This design was run with modified .lib files in place of the original ASAP7 PDK's. Gate delays, capacitances and power were changed (see the excerpt below), so these are not the results of the original ASAP7. The PDK's .lef, .gds and wire RC files are unchanged.

[config.mk]
export PLATFORM = asap7
export DESIGN_NAME = cc_mux_n1_arb
export DESIGN_NICKNAME = d
export VERILOG_FILES = /design/src/rtl/cc_mux_n1_arb.sv
export SDC_FILE = /design/constraint.sdc
export NUM_CORES = 1
export LEC_CHECK = 0
export BC_NLDM_LIB_FILES = /design/modified/asap7sc7p5t_AO_RVT_FF_nldm_211120.lib /design/modified/asap7sc7p5t_INVBUF_RVT_FF_nldm_220122.lib /design/modified/asap7sc7p5t_OA_RVT_FF_nldm_211120.lib /design/modified/asap7sc7p5t_SIMPLE_RVT_FF_nldm_211120.lib /design/modified/asap7sc7p5t_SEQ_RVT_FF_nldm_220123.lib
export BUFFER_PORTS_ARGS = -buffer_cell BUFx3_ASAP7_75t_R
export CAP_MARGIN = 30
export CELL_PAD_IN_SITES_DETAIL_PLACEMENT = 1
export CELL_PAD_IN_SITES_GLOBAL_PLACEMENT = 1
export CORE_UTILIZATION = 39
export CORNER = BC
export DETAILED_ROUTE_END_ITERATION = 16
export GPL_ROUTABILITY_DRIVEN = 0
export PLACE_DENSITY_LB_ADDON = 0.1
export SYNTH_ARGS = -nofsm -noshare
export SYNTH_HDL_FRONTEND = slang
export SYNTH_SLANG_ARGS = --single-unit
[constraint.sdc]
# times in ps, capacitances in fF
create_clock -name CC_MUX_N1_ARB_CLOCK_50 -period 518 [get_ports CC_MUX_N1_ARB_CLOCK_50]
set_input_delay 155.4 -clock CC_MUX_N1_ARB_CLOCK_50 [delete_from_list [all_inputs] [get_ports CC_MUX_N1_ARB_CLOCK_50]]
set_output_delay 155.4 -clock CC_MUX_N1_ARB_CLOCK_50 [all_outputs]
set_load 2 [all_outputs]
[src/rtl/cc_mux_n1_arb.sv]
`default_nettype none
// ============================================================================
//  Module   : cc_mux_n1_arb
//  Purpose  : N:1 data multiplexer with a registered valid/ready output stage.
//             The channel is picked either by an explicit select index
//             (mode 0) or by a round-robin arbiter (mode 1).
//  Revision : 1.0  initial release
// ============================================================================
module cc_mux_n1_arb #(
  parameter int NUMBER_DATAWIDTH   = 8,
  parameter int NUMBER_CHANNELS    = 4,
  parameter int NUMBER_SELECTWIDTH = 2
) (
  input  logic                                        CC_MUX_N1_ARB_CLOCK_50,
  input  logic                                        CC_MUX_N1_ARB_RESET_InLow,
  input  logic                                        CC_MUX_N1_ARB_mode_In,
  input  logic [NUMBER_SELECTWIDTH-1:0]               CC_MUX_N1_ARB_select_InBUS,
  input  logic [NUMBER_DATAWIDTH*NUMBER_CHANNELS-1:0] CC_MUX_N1_ARB_data_InBUS,
  input  logic [NUMBER_CHANNELS-1:0]                  CC_MUX_N1_ARB_valid_InBUS,
  output logic [NUMBER_CHANNELS-1:0]                  CC_MUX_N1_ARB_ready_OutBUS,
  output logic [NUMBER_DATAWIDTH-1:0]                 CC_MUX_N1_ARB_z_Out,
  output logic                                        CC_MUX_N1_ARB_valid_Out,
  output logic [NUMBER_SELECTWIDTH-1:0]               CC_MUX_N1_ARB_channel_Out,
  input  logic                                        CC_MUX_N1_ARB_ready_In
);

  localparam int W  = NUMBER_DATAWIDTH;
  localparam int N  = NUMBER_CHANNELS;
  localparam int SW = NUMBER_SELECTWIDTH;

  // Refuse to elaborate with an unusable channel count or a select bus too
  // narrow to address every channel.
  generate
    if (N < 2) begin : g_chk_channels
      $error("cc_mux_n1_arb: NUMBER_CHANNELS must be at least 2");
    end
    if ((1 << SW) < N) begin : g_chk_selectwidth
      $error("cc_mux_n1_arb: 2**NUMBER_SELECTWIDTH must cover NUMBER_CHANNELS");
    end
  endgenerate

  logic [W-1:0]  z_q, z_d;
  logic          valid_q, valid_d;
  logic [SW-1:0] channel_q, channel_d;
  logic [SW-1:0] ptr_q, ptr_d;

  logic          load;
  logic          xfer;
  logic          grant_vld;
  logic [SW-1:0] grant_idx;
  logic [W-1:0]  grant_data;

  // Grant selection: explicit index in mode 0, rotating priority from ptr in mode 1.
  always_comb begin
    grant_vld = 1'b0;
    grant_idx = '0;
    if (!CC_MUX_N1_ARB_mode_In) begin
      // Out-of-range selects never match any channel, so nothing is granted.
      for (int i = 0; i < N; i++) begin
        if (CC_MUX_N1_ARB_select_InBUS == SW'(i) && CC_MUX_N1_ARB_valid_InBUS[i]) begin
          grant_vld = 1'b1;
          grant_idx = SW'(i);
        end
      end
    end else begin
      // First pass: lowest valid channel overall (the wrapped part of the scan).
      for (int i = N - 1; i >= 0; i--) begin
        if (CC_MUX_N1_ARB_valid_InBUS[i]) begin
          grant_vld = 1'b1;
          grant_idx = SW'(i);
        end
      end
      // Second pass: a valid channel at or above ptr takes precedence.
      for (int i = N - 1; i >= 0; i--) begin
        if (CC_MUX_N1_ARB_valid_InBUS[i] && (SW'(i) >= ptr_q)) begin
          grant_idx = SW'(i);
        end
      end
    end
  end

  // Handshake and data steering for the granted channel.
  always_comb begin
    load       = !valid_q || CC_MUX_N1_ARB_ready_In;
    xfer       = load && grant_vld;
    grant_data = '0;
    CC_MUX_N1_ARB_ready_OutBUS = '0;
    for (int i = 0; i < N; i++) begin
      if (grant_idx == SW'(i)) begin
        grant_data = CC_MUX_N1_ARB_data_InBUS[i*W +: W];
        // Reset gating keeps every channel stalled while reset is held.
        CC_MUX_N1_ARB_ready_OutBUS[i] = xfer && CC_MUX_N1_ARB_RESET_InLow;
      end
    end
  end

  // Next-state for the output register and the round-robin pointer.
  always_comb begin
    z_d       = z_q;
    valid_d   = valid_q;
    channel_d = channel_q;
    ptr_d     = ptr_q;
    if (load) begin
      if (grant_vld) begin
        z_d       = grant_data;
        channel_d = grant_idx;
        valid_d   = 1'b1;
      end else begin
        valid_d   = 1'b0;
      end
    end
    if (xfer && CC_MUX_N1_ARB_mode_In) begin
      ptr_d = (grant_idx == SW'(N - 1)) ? '0 : grant_idx + 1'b1;
    end
  end

  // State registers with asynchronous active-low clear.
  always_ff @(posedge CC_MUX_N1_ARB_CLOCK_50 or negedge CC_MUX_N1_ARB_RESET_InLow) begin
    if (!CC_MUX_N1_ARB_RESET_InLow) begin
      z_q       <= '0;
      valid_q   <= 1'b0;
      channel_q <= '0;
      ptr_q     <= '0;
    end else begin
      z_q       <= z_d;
      valid_q   <= valid_d;
      channel_q <= channel_d;
      ptr_q     <= ptr_d;
    end
  end

  assign CC_MUX_N1_ARB_z_Out       = z_q;
  assign CC_MUX_N1_ARB_valid_Out   = valid_q;
  assign CC_MUX_N1_ARB_channel_Out = channel_q;

endmodule
`default_nettype wire

[asap7_excerpts/config.mk]
# Some lines of asap7/config.mk
# The design's config.mk overrides what is set with ?=.
export DONT_USE_CELLS          = *x1p*_ASAP7* *xp*_ASAP7*
export DONT_USE_CELLS          += SDF* ICG*
export MIN_ROUTING_LAYER       ?= M2
export MIN_CLK_ROUTING_LAYER   ?= M4
export MAX_ROUTING_LAYER       ?= M7
[asap7_excerpts/tech.lef]
# Some lines of asap7/lef/asap7_tech_1x_201209.lef
LAYER M2
  TYPE ROUTING ;
  DIRECTION HORIZONTAL ;
  WIDTH 0.018 ;
  PITCH 0.045 0.036 ;
END M2
LAYER M3
  TYPE ROUTING ;
  DIRECTION VERTICAL ;
  PITCH 0.036 ;
  WIDTH 0.018 ;
END M3
LAYER M4
  TYPE ROUTING ;
  DIRECTION HORIZONTAL ;
  PITCH 0.048 ;
  WIDTH 0.024 ;
END M4
LAYER M5
  TYPE ROUTING ;
  DIRECTION VERTICAL ;
  PITCH 0.048 ;
  WIDTH 0.024 ;
END M5
LAYER M6
  TYPE ROUTING ;
  DIRECTION HORIZONTAL ;
  PITCH 0.064 ;
  WIDTH 0.032 ;
END M6
LAYER M7
  TYPE ROUTING ;
  DIRECTION VERTICAL ;
  PITCH 0.064 ;
  WIDTH 0.032 ;
  TYPE ROUTING ;
  DIRECTION VERTICAL ;
END M7
# Some lines of asap7/lef/asap7sc7p5t_28_R_1x_220121a.lef
SITE asap7sc7p5t
  CLASS CORE ;
  SIZE 0.054 BY 0.270 ;
END asap7sc7p5t
[asap7_excerpts/setRC.tcl]
# Some lines of asap7/setRC.tcl
# Resistance in kohm and capacitance in fF, per um of wire. Final timing uses extracted values instead.
set_layer_rc -layer M2 -resistance 4.62311E-02 -capacitance 1.84542E-01
set_layer_rc -layer M3 -resistance 3.63251E-02 -capacitance 1.53955E-01
set_layer_rc -layer M4 -resistance 2.03083E-02 -capacitance 1.89434E-01
set_layer_rc -layer M5 -resistance 1.93005E-02 -capacitance 1.71593E-01
set_layer_rc -layer M6 -resistance 1.18619E-02 -capacitance 1.76146E-01
set_layer_rc -layer M7 -resistance 1.25311E-02 -capacitance 1.47030E-01
set_wire_rc -signal -resistance 3.23151E-02 -capacitance 1.73323E-01
set_wire_rc -clock -resistance 5.13971E-02 -capacitance 1.44549E-01
[asap7_excerpts/modified/cells.lib]
/* Modified .lib (not the original ASAP7 values) */
/* An excerpt, not the whole library; the values are the modified ones that the flow read. Cells:
   for some kinds of gate, the type with the most total area after synthesis. It also covers part of
   the worst setup path after synthesis. Some of that path's arcs have their delay table, with only
   the index points near the path's slews and loads. Of an arc's conditions, only those that set its
   delay on the path are kept. The other tables are samples, cut to their first index points. Units
   and nominal conditions, the same in each file, are given once. Everything else is left out. */
/* /design/modified/asap7sc7p5t_AO_RVT_FF_nldm_211120.lib (modified) */
library (asap7sc7p5t_AO_RVT_FF_nldm_211120) {
  delay_model : table_lookup;
  capacitive_load_unit (1,ff);
  leakage_power_unit : "1pW";
  time_unit : "1ps";
  voltage_unit : "1V";
  input_threshold_pct_fall : 50;
  input_threshold_pct_rise : 50;
  nom_voltage : 0.77;
  output_threshold_pct_fall : 50;
  output_threshold_pct_rise : 50;
  slew_lower_threshold_pct_fall : 10;
  slew_lower_threshold_pct_rise : 10;
  slew_upper_threshold_pct_fall : 90;
  slew_upper_threshold_pct_rise : 90;
  lu_table_template (delay_template_7x7_x1) {
    variable_1 : input_net_transition;
    variable_2 : total_output_net_capacitance;
  }
  power_lut_template (power_template_7x7_x1) {
    variable_1 : input_transition_time;
    variable_2 : total_output_net_capacitance;
  }
  cell (AO221x1_ASAP7_75t_R) {
    area : 0.1458;
    leakage_power () {
      value : 50.4622;
    }
    pin (Y) {
      direction : output;
      function : "(A1 * A2) + (B1 * B2) + (C)";
      max_capacitance : 46.08;
      timing () {
        related_pin : "C";
        timing_sense : positive_unate;
        timing_type : combinational;
        when : "(A1 * !A2 * B1 * !B2)";
        cell_fall (delay_template_7x7_x1) {
          index_1 ("5, 10, 20");
          index_2 ("0.72, 1.44, 2.88");
          values ( \
            "12.7969, 14.362, 16.9638", \
            "13.4829, 15.0536, 17.6539", \
            "14.8633, 16.4296, 19.0341" \
          );
        }
      }
      internal_power () {
        related_pin : "C";
        when : "(!A1 * !A2 * !B1 * !B2)";
        rise_power (power_template_7x7_x1) {
          index_1 ("5, 10, 20");
          index_2 ("0.72, 1.44, 2.88");
          values ( \
            "0.116441, 0.121105, 0.126287", \
            "0.113025, 0.117471, 0.121549", \
            "0.109468, 0.111453, 0.115706" \
          );
        }
      }
    }
    pin (A1) {
      direction : input;
      capacitance : 0.40903;
    }
    pin (A2) {
      direction : input;
      capacitance : 0.382365;
    }
    pin (B1) {
      direction : input;
      capacitance : 0.444939;
    }
    pin (B2) {
      direction : input;
      capacitance : 0.419317;
    }
    pin (C) {
      direction : input;
      capacitance : 0.416841;
    }
  }
}
/* /design/modified/asap7sc7p5t_INVBUF_RVT_FF_nldm_220122.lib (modified) */
library (asap7sc7p5t_INVBUF_RVT_FF_nldm_211120) {
  lu_table_template (delay_template_7x7_x1) {
    variable_1 : input_net_transition;
    variable_2 : total_output_net_capacitance;
  }
  cell (BUFx3_ASAP7_75t_R) {
    area : 0.08748;
    pin (Y) {
      direction : output;
      function : "A";
      max_capacitance : 92.16;
      timing () {
        related_pin : "A";
        timing_sense : positive_unate;
        timing_type : combinational;
        cell_rise (delay_template_7x7_x1) {
          index_1 ("5, 10");
          index_2 ("1.44, 2.88, 5.76");
          values ( \
            "8.00338, 9.15678, 11.1563", \
            "9.05818, 10.1965, 12.1884" \
          );
        }
      }
    }
    pin (A) {
      direction : input;
      capacitance : 0.54094;
    }
  }
  cell (BUFx6f_ASAP7_75t_R) {
    area : 0.1458;
    leakage_power () {
      value : 174.823;
    }
    pin (Y) {
      direction : output;
      function : "A";
      max_capacitance : 184.32;
    }
    pin (A) {
      direction : input;
      capacitance : 1.03986;
    }
  }
  cell (INVx1_ASAP7_75t_R) {
    area : 0.04374;
    leakage_power () {
      value : 15.9819;
    }
    pin (Y) {
      direction : output;
      function : "!A";
      max_capacitance : 46.08;
      timing () {
        related_pin : "A";
        timing_sense : negative_unate;
        timing_type : combinational;
        cell_fall (delay_template_7x7_x1) {
          index_1 ("5, 10");
          index_2 ("0.72, 1.44");
          values ( \
            "2.48759, 3.38076", \
            "3.13253, 4.20646" \
          );
        }
      }
    }
    pin (A) {
      direction : input;
      capacitance : 0.758925;
    }
  }
}
/* /design/modified/asap7sc7p5t_OA_RVT_FF_nldm_211120.lib (modified) */
library (asap7sc7p5t_OA_RVT_FF_nldm_211120) {
  lu_table_template (delay_template_7x7_x1) {
    variable_1 : input_net_transition;
    variable_2 : total_output_net_capacitance;
  }
  cell (OA21x2_ASAP7_75t_R) {
    area : 0.10206;
    leakage_power () {
      value : 80.5072;
    }
    pin (Y) {
      direction : output;
      function : "(A1 * B) + (A2 * B)";
      max_capacitance : 92.16;
      timing () {
        related_pin : "A1";
        timing_sense : positive_unate;
        timing_type : combinational;
        cell_rise (delay_template_7x7_x1) {
          index_1 ("5, 10");
          index_2 ("1.44, 2.88");
          values ( \
            "11.6773, 13.5666", \
            "12.7684, 14.6582" \
          );
        }
      }
    }
    pin (A1) {
      direction : input;
      capacitance : 0.630724;
    }
    pin (A2) {
      direction : input;
      capacitance : 0.66146;
    }
    pin (B) {
      direction : input;
      capacitance : 0.649047;
    }
  }
}
/* /design/modified/asap7sc7p5t_SIMPLE_RVT_FF_nldm_211120.lib (modified) */
library (asap7sc7p5t_SIMPLE_RVT_FF_nldm_250407) {
  lu_table_template (delay_template_7x7) {
    variable_1 : input_net_transition;
    variable_2 : total_output_net_capacitance;
  }
  power_lut_template (power_template_7x7) {
    variable_1 : input_transition_time;
    variable_2 : total_output_net_capacitance;
  }
  cell (AND2x2_ASAP7_75t_R) {
    area : 0.08748;
    cell_leakage_power : 62.1449;
    leakage_power () {
      value : 62.1449;
    }
    pin (Y) {
      direction : output;
      function : "(A * B)";
      max_capacitance : 92.16;
      internal_power () {
        related_pin : "B";
        rise_power (power_template_7x7) {
          index_1 ("5, 10, 20");
          index_2 ("1.44, 2.88, 5.76");
          values ( \
            "0.519727, 0.537082, 0.553787", \
            "0.511868, 0.527038, 0.545433", \
            "0.501978, 0.511361, 0.531065" \
          );
        }
      }
    }
    pin (A) {
      direction : input;
      capacitance : 0.639046;
    }
    pin (B) {
      direction : input;
      capacitance : 0.652022;
    }
  }
  cell (AND4x1_ASAP7_75t_R) {
    area : 0.10206;
    pin (Y) {
      direction : output;
      function : "(A * B * C * D)";
      max_capacitance : 46.08;
      timing () {
        related_pin : "D";
        timing_sense : positive_unate;
        timing_type : combinational;
        cell_rise (delay_template_7x7) {
          index_1 ("10, 20");
          index_2 ("0.72, 1.44, 2.88");
          values ( \
            "16.3818, 18.5163, 22.0949", \
            "17.1515, 19.2857, 22.8616" \
          );
        }
      }
    }
    pin (A) {
      direction : input;
      capacitance : 0.743077;
    }
    pin (B) {
      direction : input;
      capacitance : 0.693661;
    }
    pin (C) {
      direction : input;
      capacitance : 0.691685;
    }
    pin (D) {
      direction : input;
      capacitance : 0.711963;
    }
  }
  cell (NAND2x1_ASAP7_75t_R) {
    area : 0.08748;
    cell_leakage_power : 62.0694;
    leakage_power () {
      value : 62.0694;
    }
    pin (Y) {
      direction : output;
      function : "(!A) + (!B)";
      max_capacitance : 46.08;
      timing () {
        related_pin : "B";
        timing_sense : negative_unate;
        timing_type : combinational;
        cell_rise (delay_template_7x7) {
          index_1 ("10, 20, 40");
          index_2 ("1.44, 2.88");
          values ( \
            "7.53646, 10.5566", \
            "9.7584, 13.1212", \
            "12.9124, 17.3272" \
          );
        }
      }
    }
    pin (A) {
      direction : input;
      capacitance : 1.23004;
    }
    pin (B) {
      direction : input;
      capacitance : 1.23183;
    }
  }
  cell (NOR2x1_ASAP7_75t_R) {
    area : 0.08748;
    cell_leakage_power : 22.9365;
    leakage_power () {
      value : 22.9365;
    }
    pin (Y) {
      direction : output;
      function : "(!A * !B)";
      max_capacitance : 46.08;
      timing () {
        related_pin : "A";
        timing_sense : negative_unate;
        timing_type : combinational;
        cell_rise (delay_template_7x7) {
          index_1 ("5, 10");
          index_2 ("0.72, 1.44");
          values ( \
            "3.91273, 5.00209", \
            "4.61554, 5.73967" \
          );
        }
      }
    }
    pin (A) {
      direction : input;
      capacitance : 0.91513;
    }
    pin (B) {
      direction : input;
      capacitance : 0.92752;
    }
  }
  cell (OR2x2_ASAP7_75t_R) {
    area : 0.08748;
    cell_leakage_power : 82.2352;
    leakage_power () {
      value : 82.2352;
    }
    pin (Y) {
      direction : output;
      function : "(A) + (B)";
      max_capacitance : 92.16;
      timing () {
        related_pin : "A";
        timing_sense : positive_unate;
        timing_type : combinational;
        cell_fall (delay_template_7x7) {
          index_1 ("5, 10, 20");
          index_2 ("1.44, 2.88");
          values ( \
            "12.2989, 14.1172", \
            "13.1765, 14.9933", \
            "14.8303, 16.6479" \
          );
        }
      }
    }
    pin (A) {
      direction : input;
      capacitance : 0.465036;
    }
    pin (B) {
      direction : input;
      capacitance : 0.463354;
    }
  }
  cell (TIEHIx1_ASAP7_75t_R) {
    area : 0.04374;
    cell_leakage_power : 0.691877;
    leakage_power () {
      value : 0.691877;
    }
    pin (H) {
      direction : output;
      function : "1";
    }
  }
  cell (XNOR2x1_ASAP7_75t_R) {
    area : 0.17496;
    cell_leakage_power : 106.176;
    leakage_power () {
      value : 106.176;
    }
    pin (Y) {
      direction : output;
      function : "(A * B) + (!A * !B)";
      max_capacitance : 46.08;
      timing () {
        related_pin : "A";
        timing_sense : non_unate;
        timing_type : combinational;
        cell_rise (delay_template_7x7) {
          index_1 ("5, 10");
          index_2 ("0.72, 1.44");
          values ( \
            "7.11686, 9.01851", \
            "8.62229, 10.4881" \
          );
        }
      }
    }
    pin (A) {
      direction : input;
      capacitance : 1.56353;
    }
    pin (B) {
      direction : input;
      capacitance : 1.58029;
    }
  }
}
/* /design/modified/asap7sc7p5t_SEQ_RVT_FF_nldm_220123.lib (modified) */
library (asap7sc7p5t_SEQ_RVT_FF_nldm_220123) {
  lu_table_template (delay_template_7x7) {
    variable_1 : input_net_transition;
    variable_2 : total_output_net_capacitance;
  }
  power_lut_template (passive_power_template_7x1) {
    variable_1 : input_transition_time;
  }
  cell (DFFASRHQNx1_ASAP7_75t_R) {
    area : 0.37908;
    leakage_power () {
      value : 122.029;
    }
    pin (QN) {
      direction : output;
      function : "IQN";
      max_capacitance : 46.08;
      timing () {
        related_pin : "CLK";
        timing_sense : non_unate;
        timing_type : rising_edge;
        cell_rise (delay_template_7x7) {
          index_1 ("5, 10");
          index_2 ("0.72, 1.44, 2.88");
          values ( \
            "21.4275, 23.476, 26.8571", \
            "22.3062, 24.3606, 27.7434" \
          );
        }
      }
    }
    pin (CLK) {
      direction : input;
      capacitance : 0.407553;
      internal_power () {
        when : "(!D * !RESETN * !SETN * !QN)";
        rise_power (passive_power_template_7x1) {
          index_1 ("5, 10");
          values ( \
            "0.317775, 0.313177" \
          );
        }
      }
    }
    pin (D) {
      direction : input;
      capacitance : 0.504977;
    }
    pin (RESETN) {
      direction : input;
      capacitance : 0.650356;
    }
    pin (SETN) {
      direction : input;
      capacitance : 0.943213;
    }
    ff (IQN,IQNN) {
      clear : "!SETN";
      clocked_on : "CLK";
      next_state : "!D";
      preset : "!RESETN";
    }
  }
}
# results with the modified .lib
# Yosys cells after proc, flatten, opt, wreduce, memory -nomap -nowiden
# Index checks and enable logic that the tools add are counted.
[op_classes] n_addsub=1 n_mul=0 div=0 magnitude_cmp=3 eq_ne=6 n_shift=0 n_mux=30 bitwise_logic=0 reduce_logical=15
[ops] op="8-bit 2-to-1 mux" n=4
[ops] op="2-bit 2-to-1 mux" n=11
[ops] op="1-bit 2-to-1 mux" n=15
[ops] op="1-bit logical AND" n=10
[ops] op="2-bit == test (second input constant)" n=4
[ops] op="2-bit by 1-bit == test with 1-bit output (second input constant)" n=2
[ops] op="1-bit by 2-bit >= comparator with 1-bit output (first input constant)" n=2
[ops] op="2-bit logical NOT" n=2
[ops] op="2-bit by 1-bit adder with 2-bit output (second input constant)" n=1
[ops] op="2-bit >= comparator (first input constant)" n=1
[ops] op="2-bit AND reduction" n=1
[ops] op="1-bit logical NOT" n=1
[ops] op="1-bit logical OR" n=1
[totals] regBits=13 latchBits=0 ramBits=0 rom_bits=0 in_bits=42 output_inout_bits=15 wordCells=59 mem_count=0

# Longest topological paths before layout
[depth] depth_word=13 mapped_depth=10 ltp_nobuf=6

# Worst setup path before layout
# No wires, ideal clock.
[synth_path] path_type="input to output" start="input port CC_MUX_N1_ARB_mode_In" end="output port CC_MUX_N1_ARB_ready_OutBUS[1]" arrival_ps=253.2 required_ps=362.6 setup_slack_ps=109.4 stages=8 n_path_buf=3 cell_sequence="BUFx3 > INVx1 > OR2x2 > AO221x1 > BUFx2 > NAND2x1 > BUFx2 > AND4x1"
[synth_via] elab_chain_len=4 word_cells_on_any_way=6 cone_classes="eq/ne (1); mux (3); reduce/logical (2)"
[synth_rtl] item="start, declared" line_no="16" source="input logic CC_MUX_N1_ARB_mode_In,"
[synth_rtl] item="1-bit 2-to-1 mux" line_no="57" source="if (!CC_MUX_N1_ARB_mode_In) begin"
[synth_rtl] item="1-bit logical AND" line_no="85" source="xfer = load && grant_vld;"
[synth_rtl] item="1-bit logical AND" line_no="92" source="CC_MUX_N1_ARB_ready_OutBUS[i] = xfer && CC_MUX_N1_ARB_RESET_InLow;"
[synth_rtl] item="1-bit 2-to-1 mux (*)" line_no="89" source="if (grant_idx == SW'(i)) begin"
[synth_rtl] item="end, declared" line_no="20" source="output logic [NUMBER_CHANNELS-1:0] CC_MUX_N1_ARB_ready_OutBUS,"
# Mark *: on every way between the ends. The rest lies on a longest branch, timed or not.

# Final worst setup path
[layout_path] start="input port CC_MUX_N1_ARB_valid_InBUS[0]" end="output port CC_MUX_N1_ARB_ready_OutBUS[3]"
[layout_via] elab_chain_len=9 word_cells_on_any_way=18 cone_classes="eq/ne (1); mux (13); reduce/logical (4)"
[layout_rtl] item="start, declared" line_no="19" source="input logic [NUMBER_CHANNELS-1:0] CC_MUX_N1_ARB_valid_InBUS,"
[layout_rtl] item="branches (longest 8 deep; another with 2-bit 2-to-1 mux)"
[layout_rtl] item="1-bit 2-to-1 mux (*)" line_no="89"
# Every way passes the cells marked *.

# The excerpt's cells in the synthesized netlist
[synth_cell_usage] lib_cell="DFFASRHQNx1" n=13 total_area_um2=4.928
[synth_cell_usage] lib_cell="AO221x1" n=10 total_area_um2=1.458
[synth_cell_usage] lib_cell="AND2x2" n=13 total_area_um2=1.137
[synth_cell_usage] lib_cell="OA21x2" n=10 total_area_um2=1.021
[synth_cell_usage] lib_cell="INVx1" n=18 total_area_um2=0.787
[synth_cell_usage] lib_cell="BUFx6f" n=5 total_area_um2=0.729
[synth_cell_usage] lib_cell="NAND2x1" n=7 total_area_um2=0.612
[synth_cell_usage] lib_cell="AND4x1" n=4 total_area_um2=0.408
[synth_cell_usage] lib_cell="BUFx3" n=2 total_area_um2=0.175
[synth_cell_usage] lib_cell="NOR2x1" n=2 total_area_um2=0.175
[synth_cell_usage] lib_cell="OR2x2" n=2 total_area_um2=0.175
[synth_cell_usage] lib_cell="XNOR2x1" n=1 total_area_um2=0.175
[synth_cell_usage] lib_cell="TIEHIx1" n=1 total_area_um2=0.044
[synth_cell_usage] lib_cell="types not in the excerpt (12)" n=49 total_area_um2=5.190
[synth_cell_usage] lib_cell="all cells" n=137 total_area_um2=17.015

# Worst setup path after synthesis, arc by arc
# No wires, ideal clock.
[synth_launch] path_type="input to output" input_arrival_ps=155.4
[synth_path_arcs] lib_cell="BUFx3" arc="A to Y" edges="rise to rise" input_slew_ps=0.0 fanout=7 load_fF=5.09 arc_delay_ps=9.7
[synth_path_arcs] lib_cell="INVx1" arc="A to Y" edges="rise to fall" input_slew_ps=9.2 fanout=2 load_fF=1.09 arc_delay_ps=3.6
[synth_path_arcs] lib_cell="OR2x2" arc="A to Y" edges="fall to fall" input_slew_ps=4.2 fanout=3 load_fF=1.58 arc_delay_ps=12.3
[synth_path_arcs] lib_cell="AO221x1" arc="C to Y" edges="fall to fall" input_slew_ps=6.2 fanout=1 load_fF=0.45 arc_delay_ps=12.4
[synth_path_arcs] lib_cell="BUFx2" arc="A to Y" edges="fall to fall" input_slew_ps=4.6 fanout=9 load_fF=6.72 arc_delay_ps=14.1
[synth_path_arcs] lib_cell="NAND2x1" arc="B to Y" edges="fall to rise" input_slew_ps=13.5 fanout=5 load_fF=2.43 arc_delay_ps=10.5
[synth_path_arcs] lib_cell="BUFx2" arc="A to Y" edges="rise to rise" input_slew_ps=17.2 fanout=10 load_fF=5.27 arc_delay_ps=15.2
[synth_path_arcs] lib_cell="AND4x1" arc="D to Y" edges="rise to rise" input_slew_ps=12.9 fanout=1 load_fF=2.00 arc_delay_ps=20.1
[synth_capture] arrival_ps=253.2 required_ps=362.6 setup_slack_ps=109.4

# results with the modified .lib
==> summary.md <==
Across the routed clock network, the largest skew measured is 0.942 ps. Final critical-path share of the clock period: 0.837. The worst hold path belongs to the class reg -> reg. For the worst setup path, the data required time is 363 ps. The critical path ends at CC_MUX_N1_ARB_ready_OutBUS[3]. The number of gates resized after CTS was 0.

VDD sags by at most 0.962 mV. The average size of a mapped cell was 0.124 um^2; the buffers inserted during post-CTS setup optimization was 0. Cell repeated most along the worst path: BUFx3. For flop-to-flop paths, the worst setup slack is 365 ps. The critical path starts at CC_MUX_N1_ARB_valid_InBUS[0]. The synthesized netlist contains 25 unique library cells. The x dimension of the die is 8.61 um.

The proportion of layout cells with a drive suffix above 1 works out to 0.477. The worst setup path is of the in -> out kind. Dividing the detail-routed via count by the number of cells gives 6.40.

The clock buffer count from CTS was 3. The total number of cells along the worst setup path came out at 7. The tree is rooted in a BUFx2. The share of Yosys cell area claimed by the top area cell type works out to 0.290. The area of the placeable core was 42.3 um^2; the maximum number of pins on one net before global-route repair was 21. After clock tree synthesis, the flow added hold-fix buffers numbering 0. The count of pins over their slew limit is 0. The largest stage delay on the critical path is 32 ps, and the number of setup violations in the final report is 0. The number of buffers and inverters on the critical path is 2. The flow ran to the end, and the final reports show no timing, DRC or antenna violations. The first TritonRoute pass finished after 2 iterations.

The tools report the endpoint arrival time on the critical path as 278 ps. For this run, design rule violations remaining after detail routing come to 0. The detail route stage leaves a number of antenna-violating nets equal to 0.

Pin placement for this block handled 57 I/O pins. The starting DRC count in detailed routing is 46, and the largest driver fanout on the critical path is 18. The number of hold violations in the final report was 0; the number of clock sinks seen by CTS was 13.

For this design, the slowest cell found on the critical path is NAND2x1. The run gives 1632 as the number of global-route vias before repair. For the final cell utilization of the core, the log shows 0.540. The worst setup path is captured at an output port. The run gives 0 as the global-route congestion overflow total.

Summed over all failing endpoints, the final setup total negative slack is 0 ps. The logs give 0.0747 for the global-route usage over all layers and 0.782 for the relative slew slack. The floorplan step defined a die boundary enclosing 74.0 um^2. The static leakage power was 8.21 nW; the wire length of the first global-routing pass was 714 um. The count of vias placed by the detailed router was 1569. The sum of M3 wire segment lengths after detailed routing is 224 um. The number of cells on the worst reg-to-reg path is 6. The logs give 1 for the H-tree depth and 0.290 for the sequential share of the synthesized area. The synthesized netlist occupies a cell area of 17.0 um^2. Traced cell by cell, the critical path runs through BUFx3, AND3x1, OR2x2, AO221x1, NAND2x1, AND4x1, BUFx3. The capturing point of the worst reg2reg path was CC_MUX_N1_ARB_z_Out[7]. Setup repair after global routing left no endpoint under its margin.

The layout-stage area growth over the synthesis result is 34.4%, and the power per standard cell area is 7200 mW/mm^2. The routed design could run at a clock period as short as 434 ps. TritonCTS built the clock tree. The biggest area contributor in the post-synthesis netlist is DFFASRHQNx1.

The initial cell density of the core was 0.402; the achievable clock frequency was 2.31 GHz. The run gives 1 as the number of synthesis warnings. The logs give 24 for the number of core rows and 240 for the net count of the finished layout.

The clock reaches the later pin of the worst-skew pair after 20 ps. Die height: 8.61 um. The tools report the antenna cell count as 0.

The worst register-to-register path begins at ptr_q[1]. Among cell families on the critical path, the largest total delay comes from simple AND/OR/NAND/NOR gates. After detailed routing, the total wire length is 444 um. The detailed router put a total of 144 um of wire on M2. Detailed routing placed a total of 34 um of wire on M4. After clock tree synthesis, the clock-pin slew on the worst setup and hold paths is 11 ps. Counting along the longest clock path gives a buffer depth of 2. Detailed placement ended at an HPWL of 374 um.

At the pin with the least slew margin, the transition time is 69.7 ps. After synthesis the netlist holds a flip-flop and latch count of 13. The count of input and output buffers works out to 56. The tools report the nature of the critical path startpoint as an input port. The instance count of the mapped netlist is 137.

The average wire per standard cell is 1.81 um. By area the synthesized netlist is led by DFFASRHQNx1 (29%), AO221x1 (8.6%), AO21x1 (7.2%), AND2x2 (6.7%), AND3x1 (6.2%). For the number of inserted filler cells in the final layout, the log shows 334. Reported max-cap violation count: 0.
## cell type report
| cell class | count | area (um^2) | share of cell area |
|---|---|---|---|
| timing repair buffer | 56 | 4.90 | 0.214 |
| multi-input combinational | 93 | 9.99 | 0.437 |
| sequential | 13 | 4.93 | 0.216 |
| clock buffer | 4 | 0.292 | 0.0128 |
| inverter | 18 | 0.787 | 0.0344 |
| tie | 13 | 0.569 | 0.0249 |
| tap | 48 | 1.40 | 0.0612 |
## worst min-delay path by stage
stage / endpoint / start / cells after the start
after global placement: ptr_q[0] / ptr_q[0] / 1
after floorplan: ptr_q[0] / ptr_q[0] / 1
after detailed placement: ptr_q[0] / ptr_q[0] / 1
after CTS: ptr_q[0] / ptr_q[0] / 1
final: ptr_q[0] / ptr_q[0] / 1
after global routing: ptr_q[0] / ptr_q[0] / 1
## cell usage after synthesis
master,instances
AOI221x1,1
AND3x1,12
DFFASRHQNx1,13
OR2x2,2
XNOR2x1,1
NOR2x1,2
OA21x2,10
AO21x1,14
AO222x2,1
BUFx3,2
AO31x2,3
BUFx6f,5
AO22x1,1
AOI21x1,1
AND2x2,13
AND4x1,4
OR3x1,2
OA211x2,5
OAI21x1,1
TIEHIx1,1
BUFx2,5
INVx1,18
NAND2x1,7
AO32x1,3
AO221x1,10
## cells in the final DEF (no fill, tap or decap)
master	n
BUFx2	4
AOI221x1	1
INVx1	18
TIEHIx1	13
OA211x2	5
AO21x1	14
NAND2x1	7
AO22x1	1
BUFx3	56
AOI21x1	1
NOR2x1	2
DFFASRHQNx1	13
AO222x2	1
AO32x1	3
OA21x2	10
AO31x2	3
OR3x1	2
OR2x2	2
OAI21x1	1
AND3x1	12
AND4x1	4
AO221x1	10
AND2x2	13
XNOR2x1	1
## worst reg2reg max path, stage by stage (launching register included)
cell and delay [ps]:
DFFASRHQNx1 30, AND3x1 11, OR2x2 12, AO221x1 31, NAND2x1 34, AO221x1 18, AO31x2 9
## cells by family after synthesis
group	Yosys count	share of synthesized area
simple gates	42	0.219
xor+xnor	1	0.0103
other cells	1	0.00257
flops	13	0.290
compound gates	50	0.357
buf+inv	30	0.121
## per-layer routing
metal  GRT usage  vias to the layer above  share of wire
M7             0                        -              0
M6             0                        0              0
M5        0.0437                        0          0.090
M4        0.0236                       46          0.077
M3         0.156                      112           0.50
M2         0.140                      815           0.32
M1             -                      596              -
## sequential cells by signal, summed over array words and instances, names as in the netlist
register / count
CC_MUX_N1_ARB_z_Out: 8
CC_MUX_N1_ARB_channel_Out: 2
ptr_q: 2
CC_MUX_N1_ARB_valid_Out: 1
## stage by stage
step	hold slack [ps]	total power, mW	std cells	cell area, um^2	setup slack (ps)
finish	25.5	0.165	245	22.9	84.4
global route	25.8	0.170	245	22.9	80.3
global placement	24.7	0.143	241	22.6	87.2
CTS	25.5	0.166	245	22.9	85.9
detailed placement	25.3	0.145	241	22.6	85.9
floorplan	23.1	0.126	149	17.5	109
## power by group
group | switching [mW] | internal (mW) | total, mW
sequential | 0.00567 | 0.0467 | 0.0523
combinational | 0.0413 | 0.0499 | 0.0912
clock | 0.0110 | 0.00991 | 0.0210
No activity file was read; power rests on OpenSTA's default activity.
